`config.mk`:
```
export PLATFORM = asap7
export DESIGN_NAME = object_spawn_sequencer
export DESIGN_NICKNAME = d
export VERILOG_FILES = /design/src/rtl/object_pkg.sv /design/src/rtl/spawn_delay_timer.sv /design/src/rtl/object_spawn_sequencer.sv
export SDC_FILE = /design/constraint.sdc
export NUM_CORES = 1
export LEC_CHECK = 0
export BUFFER_PORTS_ARGS = -buffer_cell BUFx4_ASAP7_75t_R
export CAP_MARGIN = 20
export CORE_MARGIN = 1
export CORE_UTILIZATION = 50
export CORNER = TC
export CTS_BUF_LIST = BUFx16f_ASAP7_75t_R
export DETAILED_ROUTE_END_ITERATION = 8
export PLACE_DENSITY = 0.85
export SKIP_LAST_GASP = 1
export SLEW_MARGIN = 20
export SYNTH_ARGS = -nofsm -noshare
export SYNTH_HDL_FRONTEND = slang
export SYNTH_SLANG_ARGS = --single-unit
```
`constraint.sdc`:
```
# times in ps, capacitances in fF
create_clock -name clk_calculation -period 450 [get_ports clk_calculation]
set_clock_uncertainty 5 [all_clocks]
set_input_delay 22.5 -clock clk_calculation [delete_from_list [all_inputs] [get_ports clk_calculation]]
set_output_delay 22.5 -clock clk_calculation [all_outputs]
set_load 1 [all_outputs]
```
`src/rtl/object_pkg.sv`:
```
// rtl/object_pkg.sv - spawn record layout, field widths and sequencer state encoding
package object_pkg;

    localparam int REC_W     = 67;
    localparam int END_BIT   = 66;
    localparam int DELAY_LSB = 58;
    localparam int DIR_LSB   = 55;
    localparam int POSX_LSB  = 45;
    localparam int POSY_LSB  = 35;
    localparam int W_LSB     = 25;
    localparam int H_LSB     = 15;
    localparam int SPEED_LSB = 10;
    localparam int DTIME_LSB = 2;
    localparam int DTRIG_LSB = 0;

    localparam int DELAY_W = 8;
    localparam int DIR_W   = 3;
    localparam int POS_W   = 10;
    localparam int SIZE_W  = 10;
    localparam int SPEED_W = 5;
    localparam int DTIME_W = 8;
    localparam int DTRIG_W = 2;
    localparam int CNT_W   = 8;

    // Object fields in record order; occupies record bits [OBJ_W-1:0]
    typedef struct packed {
        logic [DIR_W-1:0]   direction;
        logic [POS_W-1:0]   pos_x;
        logic [POS_W-1:0]   pos_y;
        logic [SIZE_W-1:0]  w;
        logic [SIZE_W-1:0]  h;
        logic [SPEED_W-1:0] speed;
        logic [DTIME_W-1:0] destroy_time;
        logic [DTRIG_W-1:0] destroy_trigger;
    } spawn_obj_t;

    localparam int OBJ_W = $bits(spawn_obj_t);

    typedef enum logic [2:0] {
        ST_IDLE,
        ST_FETCH,
        ST_LOAD,
        ST_WAIT_DELAY,
        ST_REQUEST,
        ST_RELEASE,
        ST_DONE
    } seq_state_e;

    function automatic logic [CNT_W-1:0] sat_inc(input logic [CNT_W-1:0] v);
        return (v == '1) ? v : v + 1'b1;
    endfunction

endpackage

```
`src/rtl/spawn_delay_timer.sv`:
```
// rtl/spawn_delay_timer.sv - centisecond tick counter compared against a record's delay
module spawn_delay_timer
    import object_pkg::*;
(
    input  logic               clk,
    input  logic               rst,
    input  logic               clear,
    input  logic               tick,
    input  logic [DELAY_W-1:0] delay_cs,
    output logic               elapsed
);

    logic [DELAY_W-1:0] count_q, count_d;

    assign elapsed = (count_q == delay_cs);

    // Count ticks until the delay is reached; holding at the target avoids wrap-around
    always_comb begin
        count_d = count_q;
        if (clear) begin
            count_d = '0;
        end else if (tick && !elapsed) begin
            count_d = count_q + 1'b1;
        end
    end

    // Counter register
    always_ff @(posedge clk or posedge rst) begin
        if (rst) begin
            count_q <= '0;
        end else begin
            count_q <= count_d;
        end
    end

endmodule

```
`src/rtl/object_spawn_sequencer.sv`:
```
// rtl/object_spawn_sequencer.sv - pattern ROM walker driving the object load handshake (optional SPAWN_TIMEOUT_EN)
module object_spawn_sequencer
    import object_pkg::*;
#(
    parameter int ROM_DEPTH      = 64,
    parameter int ADDR_W         = 6,
    parameter int TIMEOUT_CYCLES = 4096
) (
    input  logic               clk_calculation,
    input  logic               reset,
    input  logic               start,
    input  logic               centi_tick,
    output logic [ADDR_W-1:0]  rom_addr,
    input  logic [REC_W-1:0]   rom_data,
    output logic [DIR_W-1:0]   object_movement_direction,
    output logic [POS_W-1:0]   object_pos_x,
    output logic [POS_W-1:0]   object_pos_y,
    output logic [SIZE_W-1:0]  object_w,
    output logic [SIZE_W-1:0]  object_h,
    output logic [SPEED_W-1:0] object_speed,
    output logic [DTIME_W-1:0] object_destroy_time,
    output logic [DTRIG_W-1:0] object_destroy_trigger,
    output logic               sync_object_position,
    input  logic               update_object_position,
    output logic               busy,
    output logic               done,
    output logic [CNT_W-1:0]   spawn_count,
    output logic [CNT_W-1:0]   drop_count
);

    seq_state_e         state_q, state_d;
    logic [ADDR_W-1:0]  rom_addr_q, rom_addr_d;
    spawn_obj_t         obj_q, obj_d;
    logic [DELAY_W-1:0] delay_q, delay_d;
    logic               sync_q, sync_d;
    logic [CNT_W-1:0]   spawn_cnt_q, spawn_cnt_d;
    logic               delay_elapsed;
    logic               timed_out;
    logic               start_accept;
    logic               last_addr;

    assign start_accept = start && ((state_q == ST_IDLE) || (state_q == ST_DONE));
    assign last_addr    = (rom_addr_q == ADDR_W'(ROM_DEPTH - 1));

    spawn_delay_timer u_delay_timer (
        .clk      (clk_calculation),
        .rst      (reset),
        .clear    (state_q == ST_LOAD),
        .tick     (centi_tick && (state_q == ST_WAIT_DELAY)),
        .delay_cs (delay_q),
        .elapsed  (delay_elapsed)
    );

`ifdef SPAWN_TIMEOUT_EN
    localparam int TO_W = (TIMEOUT_CYCLES > 1) ? $clog2(TIMEOUT_CYCLES) : 1;

    logic [TO_W-1:0]  to_cnt_q, to_cnt_d;
    logic [CNT_W-1:0] drop_cnt_q, drop_cnt_d;

    assign timed_out  = (state_q == ST_REQUEST) && (to_cnt_q == TO_W'(TIMEOUT_CYCLES - 1));
    assign drop_count = drop_cnt_q;

    // Count cycles spent waiting for an ack; an unanswered request is dropped
    always_comb begin
        to_cnt_d   = '0;
        drop_cnt_d = drop_cnt_q;
        if ((state_q == ST_REQUEST) && !update_object_position) begin
            to_cnt_d = to_cnt_q + 1'b1;
        end
        if (start_accept) begin
            drop_cnt_d = '0;
        end else if (timed_out && !update_object_position) begin
            drop_cnt_d = sat_inc(drop_cnt_q);
        end
    end

    // Timeout and drop counter registers
    always_ff @(posedge clk_calculation or posedge reset) begin
        if (reset) begin
            to_cnt_q   <= '0;
            drop_cnt_q <= '0;
        end else begin
            to_cnt_q   <= to_cnt_d;
            drop_cnt_q <= drop_cnt_d;
        end
    end
`else
    // Requests wait forever, so nothing is ever dropped
    logic unused_timeout_cfg;
    assign unused_timeout_cfg = ^TIMEOUT_CYCLES;
    assign timed_out          = 1'b0;
    assign drop_count         = '0;
`endif

    // Sequencer next state: walk records, wait delay, run the sync/update handshake
    always_comb begin
        state_d     = state_q;
        rom_addr_d  = rom_addr_q;
        obj_d       = obj_q;
        delay_d     = delay_q;
        spawn_cnt_d = spawn_cnt_q;
        case (state_q)
            ST_IDLE, ST_DONE: begin
                if (start) begin
                    rom_addr_d  = '0;
                    spawn_cnt_d = '0;
                    state_d     = ST_FETCH;
                end
            end
            ST_FETCH: begin
                state_d = ST_LOAD;
            end
            ST_LOAD: begin
                obj_d   = spawn_obj_t'(rom_data[OBJ_W-1:0]);
                delay_d = rom_data[DELAY_LSB +: DELAY_W];
                state_d = rom_data[END_BIT] ? ST_DONE : ST_WAIT_DELAY;
            end
            ST_WAIT_DELAY: begin
                if (delay_elapsed) begin
                    state_d = ST_REQUEST;
                end
            end
            ST_REQUEST: begin
                if (update_object_position) begin
                    spawn_cnt_d = sat_inc(spawn_cnt_q);
                    state_d     = ST_RELEASE;
                end else if (timed_out) begin
                    state_d = ST_RELEASE;
                end
            end
            ST_RELEASE: begin
                if (!update_object_position) begin
                    if (last_addr) begin
                        state_d = ST_DONE;
                    end else begin
                        rom_addr_d = rom_addr_q + 1'b1;
                        state_d    = ST_FETCH;
                    end
                end
            end
            default: begin
                state_d = ST_IDLE;
            end
        endcase
        sync_d = (state_d != ST_REQUEST);
    end

    // State and datapath registers; sync idles high so reset releases the runtime at once
    always_ff @(posedge clk_calculation or posedge reset) begin
        if (reset) begin
            state_q     <= ST_IDLE;
            rom_addr_q  <= '0;
            obj_q       <= '0;
            delay_q     <= '0;
            sync_q      <= 1'b1;
            spawn_cnt_q <= '0;
        end else begin
            state_q     <= state_d;
            rom_addr_q  <= rom_addr_d;
            obj_q       <= obj_d;
            delay_q     <= delay_d;
            sync_q      <= sync_d;
            spawn_cnt_q <= spawn_cnt_d;
        end
    end

    assign rom_addr                  = rom_addr_q;
    assign object_movement_direction = obj_q.direction;
    assign object_pos_x              = obj_q.pos_x;
    assign object_pos_y              = obj_q.pos_y;
    assign object_w                  = obj_q.w;
    assign object_h                  = obj_q.h;
    assign object_speed              = obj_q.speed;
    assign object_destroy_time       = obj_q.destroy_time;
    assign object_destroy_trigger    = obj_q.destroy_trigger;
    assign sync_object_position      = sync_q;
    assign busy                      = (state_q != ST_IDLE) && (state_q != ST_DONE);
    assign done                      = (state_q == ST_DONE);
    assign spawn_count               = spawn_cnt_q;

endmodule

```
==> out/qor.yml, run 1 <==
status:
  status: "finished clean"
worst_setup_path:
  worstReg2RegStart: "state_q[2]"
  rr_worst_depth: 5
  critPathKind: "flip-flop to flip-flop"
  worstPathMaxFanout: 43
  endpoint_kind: "flip-flop"
  start_kind: "flip-flop"
  cp_data_arrival_time_ps: 327
  r2r_end: "object_w[0]"
  r2r_slack_ps: 146
  crit_required_ps: 473
detailed_routing:
  viasPerCell: 6.22
  top_layer_used: "M5"
  wl_m2_um: 514
  dr_total_vias: 4964
  drtPass1Iterations: 4
  route.detailed.drc: 0
  drtAntennaViolNets: 0
  routedWlPerCell_um: 1.75
  wl_m4_um: 165
  wirelength_um: 1400
  wl_m3_um: 647
  drtIter0Drc: 146
layout:
  final_nets: 781
  register_area_sq_um: 34.9
  diodes: 0
  final_layout_size_suffix_gt1_share_pct: 46.5
  fin_util_pct: 69.5
  fillers: 634
  multi_input_area_sq_um: 25.3
  area_growth_pct: 35.9
power_and_ir_drop:
  leakage_nw: 71.6
  irDropWorstVdd_mv: 5.41
  powerDensity_mw_per_mm2: 14400
grt:
  grt_pass1_wl_um: 2220
  grt_max_degree: 71
  grt_pass1_vias: 4558
  gr-total-overflow: 0
  track_usage_pct: 9.51
worst_hold_path:
  hold_start: "rom_data[59]"
  holdPathStages: 2
  hold_class: "input pin to flip-flop"
  hold-path-endpoint: "delay_q[1]"
synthesis:
  post-synth-top-count-cell: "DFFASRHQNx1"
  synth_seq_area_share_pct: 52.5
  yosys-top-cells-count: "DFFASRHQNx1 (92), INVx1 (89), OA21x2 (69), OR2x2 (64), BUFx2 (26)"
  yosys.area.top_type: "DFFASRHQNx1"
  synth.avg_cell_area_sq_um: 0.141
  synthCells: 471
  synth_ff_type: "DFFASRHQNx1"
  async_flop_share_pct: 100
  yosys-top-cells-area: "DFFASRHQNx1 (53%), OA21x2 (11%), OR2x2 (8.4%)"
  synth_seq_cells: 92
  yosys.area.top_type_share_pct: 52.5
  syn_area_sq_um: 66.4
  ys_warn_count: 1
  synthDistinctLibCells: 30
clock_tree:
  tritoncts: "built"
  clk_pin_slew_ps: 12
  clock_sinks: 92
  clk_latency_ps: 49
  cts_inserted_buffers: 9
  cts_buffer_depth: 2
  ctsRootBufferMaster: "BUFx16f"
  cts_resized: 0
  htreeDepth: 3
die:
  num_rows: 42
  start_util_pct: 51.2
  die_h_um: 13.5
  num_io_pins: 155
  core_area_sq_um: 130
  dieArea_sq_um: 183
  dieWidth_um: 13.5
run:
  drv_cap: 0
sta:
  rsz0062_at_grt: "no"
  post-route-min-period_ps: 304
  max_freq_mhz: 3290
  finalSetupViolations: 0
  drv_slew: 0
  worst_pin_slew_ps: 216
  hold_violations: 0
  post-route-period-util_pct: 67.6
  fin_tns_setup_ps: 0
  slew_headroom_pct: 32.6
place:
  post-dp-hpwl_um: 1070
  io_buffers: 146
  gp_congestion: 0.565
## flip-flops by register name (all words and copies together), names as in the netlist, 3 cells and up
signal	cells
delay_q	8
object_destroy_time	8
object_h	10
object_movement_direction	3
object_pos_x	10
object_pos_y	10
object_speed	5
object_w	10
rom_addr	6
spawn_count	8
state_q	3
u_delay_timer.count_q	8
## critical path, stage by stage (launching register included)
cell,delay [ps]
DFFASRHQNx1,83
INVx1,46
OR3x1,28
BUFx3,50
OR2x2,37
OA21x2,22
## cell usage in the layout, fill, tap and decap left out, types with 4 or more instances in the layout
cell type / instances
TIELOx1: 8
XOR2x2: 9
NAND2x1: 20
AO21x1: 22
OA21x2: 69
BUFx4: 146
AO21x2: 6
OR2x2: 64
AND4x1: 4
AND3x1: 17
TIEHIx1: 92
INVx1: 89
NOR2x1: 7
AOI21x1: 4
INVx3: 4
OR4x1: 9
BUFx16f: 9
BUFx2: 7
BUFx3: 5
DFFASRHQNx1: 92
OR3x1: 8
## metal layers
metal  vias to the layer above  track usage [%]
M7                           -                0
M6                           0                0
M5                           0             3.65
M4                          89             2.47
M3                         379             18.2
M2                        2636             22.7
M1                        1860                -
## through the flow
stage	std cells	hold WS [ps]	instance area [sq um]	setup slack, ps	power [W]
4_1_cts	795	0.00993	90.1	150	0.00131
2_1_floorplan	569	28.2	70.7	71.4	0.000875
5_1_grt	798	1.20	90.3	134	0.00135
3_3_place_gp	775	52.1	86.4	157	0.00105
6_report	798	1.02	90.3	146	0.00130
3_5_place_dp	775	52.3	86.4	153	0.00106
## kinds of logic (layout without fill, tap and decap cells)
group                  Yosys count  count (layout)  synth area share (%)
AND/OR/NAND/NOR                139             139                  19.0
AO/OA/AOI/OAI                  109             109                  16.7
buffers and inverters          119             264                  9.22
XOR/XNOR                        10              10                  2.41
flip-flops                      92              92                  52.5
other                            2             100                 0.132
## layout make-up
type                            count  area share [%]
Clock inverter                      7           0.581
Clock buffer                        9            3.20
Inverter                           90            4.43
Tie cell                          100            4.84
Timing Repair Buffer              158            17.6
Multi-Input combinational cell    258            28.1
Sequential cell                    92            38.6
Tap cell                           84            2.71
## power breakdown
part           switching [W]  total, W  internal, W
sequential         0.0000516  0.000431     0.000380
combinational       0.000262  0.000631     0.000368
clock              0.0000980  0.000241     0.000143
total               0.000412   0.00130     0.000891
## what timing repair did
item	in CTS	in global routing
endpoints found under the hold margin	4	3
setup buffers	0	0
hold buffers	4	3
## worst max path at each step
| stage | from | end | slack, ps | cells past startpoint |
|---|---|---|---|---|
| after floorplan | reset | sync_object_position | 71 | 1 |
| after global placement | state_q[2] | object_speed[2] | 157 | 5 |
| after detailed placement | state_q[2] | u_delay_timer.count_q[7] | 153 | 5 |
| after CTS | state_q[2] | object_w[0] | 150 | 5 |
| after global routing | state_q[2] | object_h[4] | 134 | 5 |
| final | state_q[2] | object_w[0] | 146 | 5 |
Power figures use the tool's default switching activity.
==> run 2: changes to the inputs <==
CORE_UTILIZATION = 48   (was 50)
clock period = 270 ps   (was 450 ps; I/O delays follow)
==> out/qor.yml, run 2 (synthesis results as in run 1) <==
layout:
  diodes: 0
  final_nets: 811
  area_growth_pct: 40.4
  final_cell_mix: "BUFx4 (146), DFFASRHQNx1 (92), TIEHIx1 (92), INVx1 (89), OA21x2 (69)"
  fin_area_sq_um: 93.2
  fillers: 666
  finalNonFillerCells: 830
  final_common_cell: "BUFx4"
  final_layout_size_suffix_gt1_share_pct: 48.7
clock_tree:
  clk_pin_slew_ps: 13
  clock_sinks: 92
  tritoncts: "built"
  ctsRootBufferMaster: "BUFx16f"
  cts_buffer_depth: 2
  cts_inserted_buffers: 9
  htreeDepth: 3
  clk_latency_ps: 49
power_and_ir_drop:
  leakage_nw: 76.5
  powerDensity_mw_per_mm2: 24000
  irDropWorstVdd_mv: 9.95
  power_w: 0.00223
worst_setup_path:
  r2r_end: "sync_object_position"
  worstReg2RegStart: "u_delay_timer.count_q[0]"
  start_kind: "flip-flop"
  rr_worst_depth: 5
  endpoint_kind: "flip-flop"
  r2r_slack_ps: -2
  crit_required_ps: 305
  critPathKind: "flip-flop to flip-flop"
  worstPathMaxFanout: 7
  cp_data_arrival_time_ps: 307
detailed_routing:
  wirelength_um: 1440
  drtIter0Drc: 123
  viasPerCell: 6.13
  route.detailed.drc: 0
  drtPass1Iterations: 5
  dr_total_vias: 5092
  drtAntennaViolNets: 0
  routedWlPerCell_um: 1.73
place:
  post-dp-hpwl_um: 1070
  placed_cells: 796
  pre_cts_ws_ps: -2.92
  placed_area_sq_um: 88.3
  io_buffers: 146
  gp_congestion: 0.561
run:
  drv_cap: 0
sta:
  slew_headroom_pct: 66.5
  drv_slew: 0
  post-route-period-util_pct: 101
  layout_setup_ws_ps: -1.60
  hold_violations: 0
  max_freq_mhz: 3680
  finalSetupViolations: 2
  post-route-min-period_ps: 272
  worst_pin_slew_ps: 107
  rsz0062_at_grt: "yes"
  fin_tns_setup_ps: -2.92
status:
  violations: "negative setup slack"
  status: "finished with violations"
die:
  die_h_um: 13.8
  dieArea_sq_um: 189
  dieWidth_um: 13.8
  num_rows: 43
  core_area_sq_um: 136
  start_util_pct: 48.8
  num_io_pins: 155
worst_hold_path:
  holdPathStages: 3
  hold-path-endpoint: "object_pos_x[1]"
  hold_start: "rom_data[46]"
  hold_class: "input pin to flip-flop"
grt:
  grt_pass1_vias: 4792
  grt_max_degree: 46
  grt_pass1_wl_um: 2320
  gr-total-overflow: 0
  track_usage_pct: 9.37
## run 2: final cells by class
| type | count | area [sq um] | area share, % |
|---|---|---|---|
| Clock buffer | 9 | 2.89 | 3.10 |
| Clock inverter | 7 | 0.525 | 0.563 |
| Inverter | 90 | 3.99 | 4.29 |
| Multi-Input combinational cell | 259 | 25.4 | 27.3 |
| Sequential cell | 92 | 34.9 | 37.4 |
| Tap cell | 86 | 2.51 | 2.69 |
| Tie cell | 100 | 4.37 | 4.69 |
| Timing Repair Buffer | 187 | 18.6 | 20.0 |
## run 2: per-stage QoR
| step | hold WS [ps] | utilization [%] |
|---|---|---|
| 3_5_place_dp | 40.2 | 64.9 |
| 5_1_grt | 3.18 | 68.5 |
| 6_report | 6.30 | 68.5 |
| 2_1_floorplan | 19.2 | - |
| 4_1_cts | 4.10 | 68.1 |
| 3_3_place_gp | 39.9 | 64.9 |
## run 2: how the worst max path moves through the flow
stage	startpoint	cells after the start	to
detailed placement	u_delay_timer.count_q[1]	5	u_delay_timer.count_q[4]
global placement	u_delay_timer.count_q[1]	5	u_delay_timer.count_q[4]
floorplan	spawn_count[1]	5	spawn_count[2]
global route	u_delay_timer.count_q[0]	5	sync_object_position
finish	u_delay_timer.count_q[0]	5	sync_object_position
CTS	u_delay_timer.count_q[0]	5	sync_object_position
## run 2: metal layers
layer  vias up  part of all wire [%]  track usage [%]  wire (um)
M6           0                     0                0          0
M5           0                   4.8             3.33         69
M3         372                    48             18.5        694
M4          92                    11             3.40        161
M1        1923                     -                -          -
M2        2705                    36             20.9        513
M7           -                     0                0          0
## run 2: timing repair
item	CTS	global route
resized for setup	0	2
hold endpoints to repair	38	1
setup buffers	1	5
hold buffers	10	1
pin swaps	1	3
setup endpoints to repair	1	17
gates cloned	1	0
## run 2: where the power goes
part           switching [W]  internal (W)  total [W]
Combinational       0.000471      0.000661    0.00113
Clock               0.000163      0.000238   0.000401
Sequential         0.0000680      0.000632   0.000700
## run 2: critical path: stages (launching register included)
cell and delay [ps]:
DFFASRHQNx1 74, XOR2x2 34, OR4x1 40, OR2x2 36, AO221x1 37, OR4x1 36
==> run 3: changes to the inputs <==
RECOVER_POWER = 50   (was default)
==> out/qor.yml, run 3 (synthesis results as in run 1) <==
die:
  dieArea_sq_um: 189
  start_util_pct: 48.8
  die_h_um: 13.8
  core_area_sq_um: 136
  num_io_pins: 155
  num_rows: 43
  dieWidth_um: 13.8
layout:
  final_layout_size_suffix_gt1_share_pct: 48.5
  final_nets: 811
  final_cell_mix: "BUFx4 (146), DFFASRHQNx1 (92), TIEHIx1 (92), INVx1 (90), OA21x2 (69)"
  diodes: 0
  final_common_cell: "BUFx4"
  area_growth_pct: 40.1
grt:
  grt_pass1_vias: 4792
  track_usage_pct: 9.37
  gr-total-overflow: 0
  grt_max_degree: 46
  grt_pass1_wl_um: 2320
place:
  io_buffers: 146
  post-dp-hpwl_um: 1070
  pre_cts_ws_ps: -2.92
  gp_congestion: 0.561
clock_tree:
  clk_latency_ps: 49
  ctsRootBufferMaster: "BUFx16f"
  cts_inserted_buffers: 9
  clk_pin_slew_ps: 13
  cts_buffer_depth: 2
  htreeDepth: 3
  clock_sinks: 92
  tritoncts: "built"
worst_setup_path:
  crit_slowest_cell: "DFFASRHQNx1"
  critPathLaunch: "u_delay_timer.count_q[0]"
  path_common_cell: "OR4x1"
  crit_required_ps: 305
  max_stage_delay_ps: 74
  cp_data_arrival_time_ps: 307
  worstPathCellList: "XOR2x2 > OR4x1 > OR2x2 > AO221x1 > OR4x1"
  critPathKind: "flip-flop to flip-flop"
  endpoint_kind: "flip-flop"
  worstPathMaxFanout: 7
  rr_worst_depth: 5
  start_kind: "flip-flop"
  worstReg2RegStart: "u_delay_timer.count_q[0]"
run:
  drv_cap: 0
power_and_ir_drop:
  irDropWorstVdd_mv: 9.95
  leakage_nw: 76.1
  powerDensity_mw_per_mm2: 24000
detailed_routing:
  drtPass1Iterations: 4
  drtAntennaViolNets: 0
  drtIter0Drc: 145
  dr_total_vias: 5100
  route.detailed.drc: 0
  routedWlPerCell_um: 1.73
  wirelength_um: 1440
  viasPerCell: 6.14
sta:
  whs_ps: 6.61
  rsz0062_at_grt: "yes"
  layout_setup_ws_ps: -1.90
  hold_violations: 0
  slew_headroom_pct: 18.9
  drv_slew: 0
  worst_pin_slew_ps: 260
  post-route-period-util_pct: 101
  finalSetupViolations: 2
  post-route-min-period_ps: 272
  max_freq_mhz: 3680
status:
  status: "finished with violations"
  violations: "negative setup slack"
worst_hold_path:
  hold_start: "rom_data[55]"
  hold_class: "input pin to flip-flop"
  holdPathStages: 3
==> run 3: cell count changes in the layout (fill, tap and decap cells not counted) <==
cell    before  now
BUFx2       11   13
BUFx6f       3    1
INVx1       89   90
INVx3        3    2
==> run 3: path summary, 6_finish.rpt <==
kind / end / slack [ps]
worst min-delay path: object_movement_direction[0] / 7
max in group asynchronous: object_h[1] / 34
min in group asynchronous: object_pos_x[6] / 68
worst max register to register: sync_object_position / -2
worst max-delay path: sync_object_position / -2
worst min register to register: rom_addr[4] / 57
==> run 3: final cells by class <==
class | instances | area, sq um
Tap cell | 86 | 2.51
Timing Repair Buffer | 187 | 18.5
Clock buffer | 9 | 2.89
Sequential cell | 92 | 34.9
Multi-Input combinational cell | 259 | 25.4
Inverter | 90 | 3.97
Tie cell | 100 | 4.37
Fill cell | 670 | 43.0
Clock inverter | 7 | 0.525
==> run 3: stage by stage <==
stage	utilization [%]	cell area (sq um)	setup TNS, ps	total power [W]	cells
after floorplan	-	70.7	-9.83	0.00146	569
after detailed placement	64.9	88.3	-2.92	0.00181	796
final	68.4	93.0	-3.61	0.00223	830
after global placement	64.9	88.3	0	0.00180	796
after global routing	68.4	93.0	-43.6	0.00231	830
after CTS	68.1	92.7	0	0.00223	824
==> run 3: where the power goes <==
group	total (W)	internal, W	switching (W)
clock network	0.000401	0.000238	0.000162
logic	0.00113	0.000660	0.000472
registers	0.000701	0.000633	0.0000682
total	0.00223	0.00153	0.000702
==> run 3: what timing repair did <==
item / in CTS / in global routing
gates resized for setup: 0 / 2
hold endpoints to repair: 38 / 1
hold buffers: 10 / 1
endpoints found under the setup margin: 1 / 17
gates cloned: 1 / 0
pin swaps: 1 / 3
setup buffers: 1 / 5
==> run 3: worst max-delay path, delay by kind of cell, from the launching register on <==
kind	cells	cell delay [ps]
xor+xnor	1	34
compound gates	1	37
flops	1	74
simple gates	3	112
==> run 3: routing by layer <==
layer	share of wire (%)	GRT usage (%)	vias to the layer above	routed length, um
M7	0	0	-	0
M6	0	0	0	0
M5	4.8	3.33	0	69
M4	11	3.40	91	152
M3	48	18.5	363	692
M2	36	20.9	2723	522
M1	-	-	1923	-
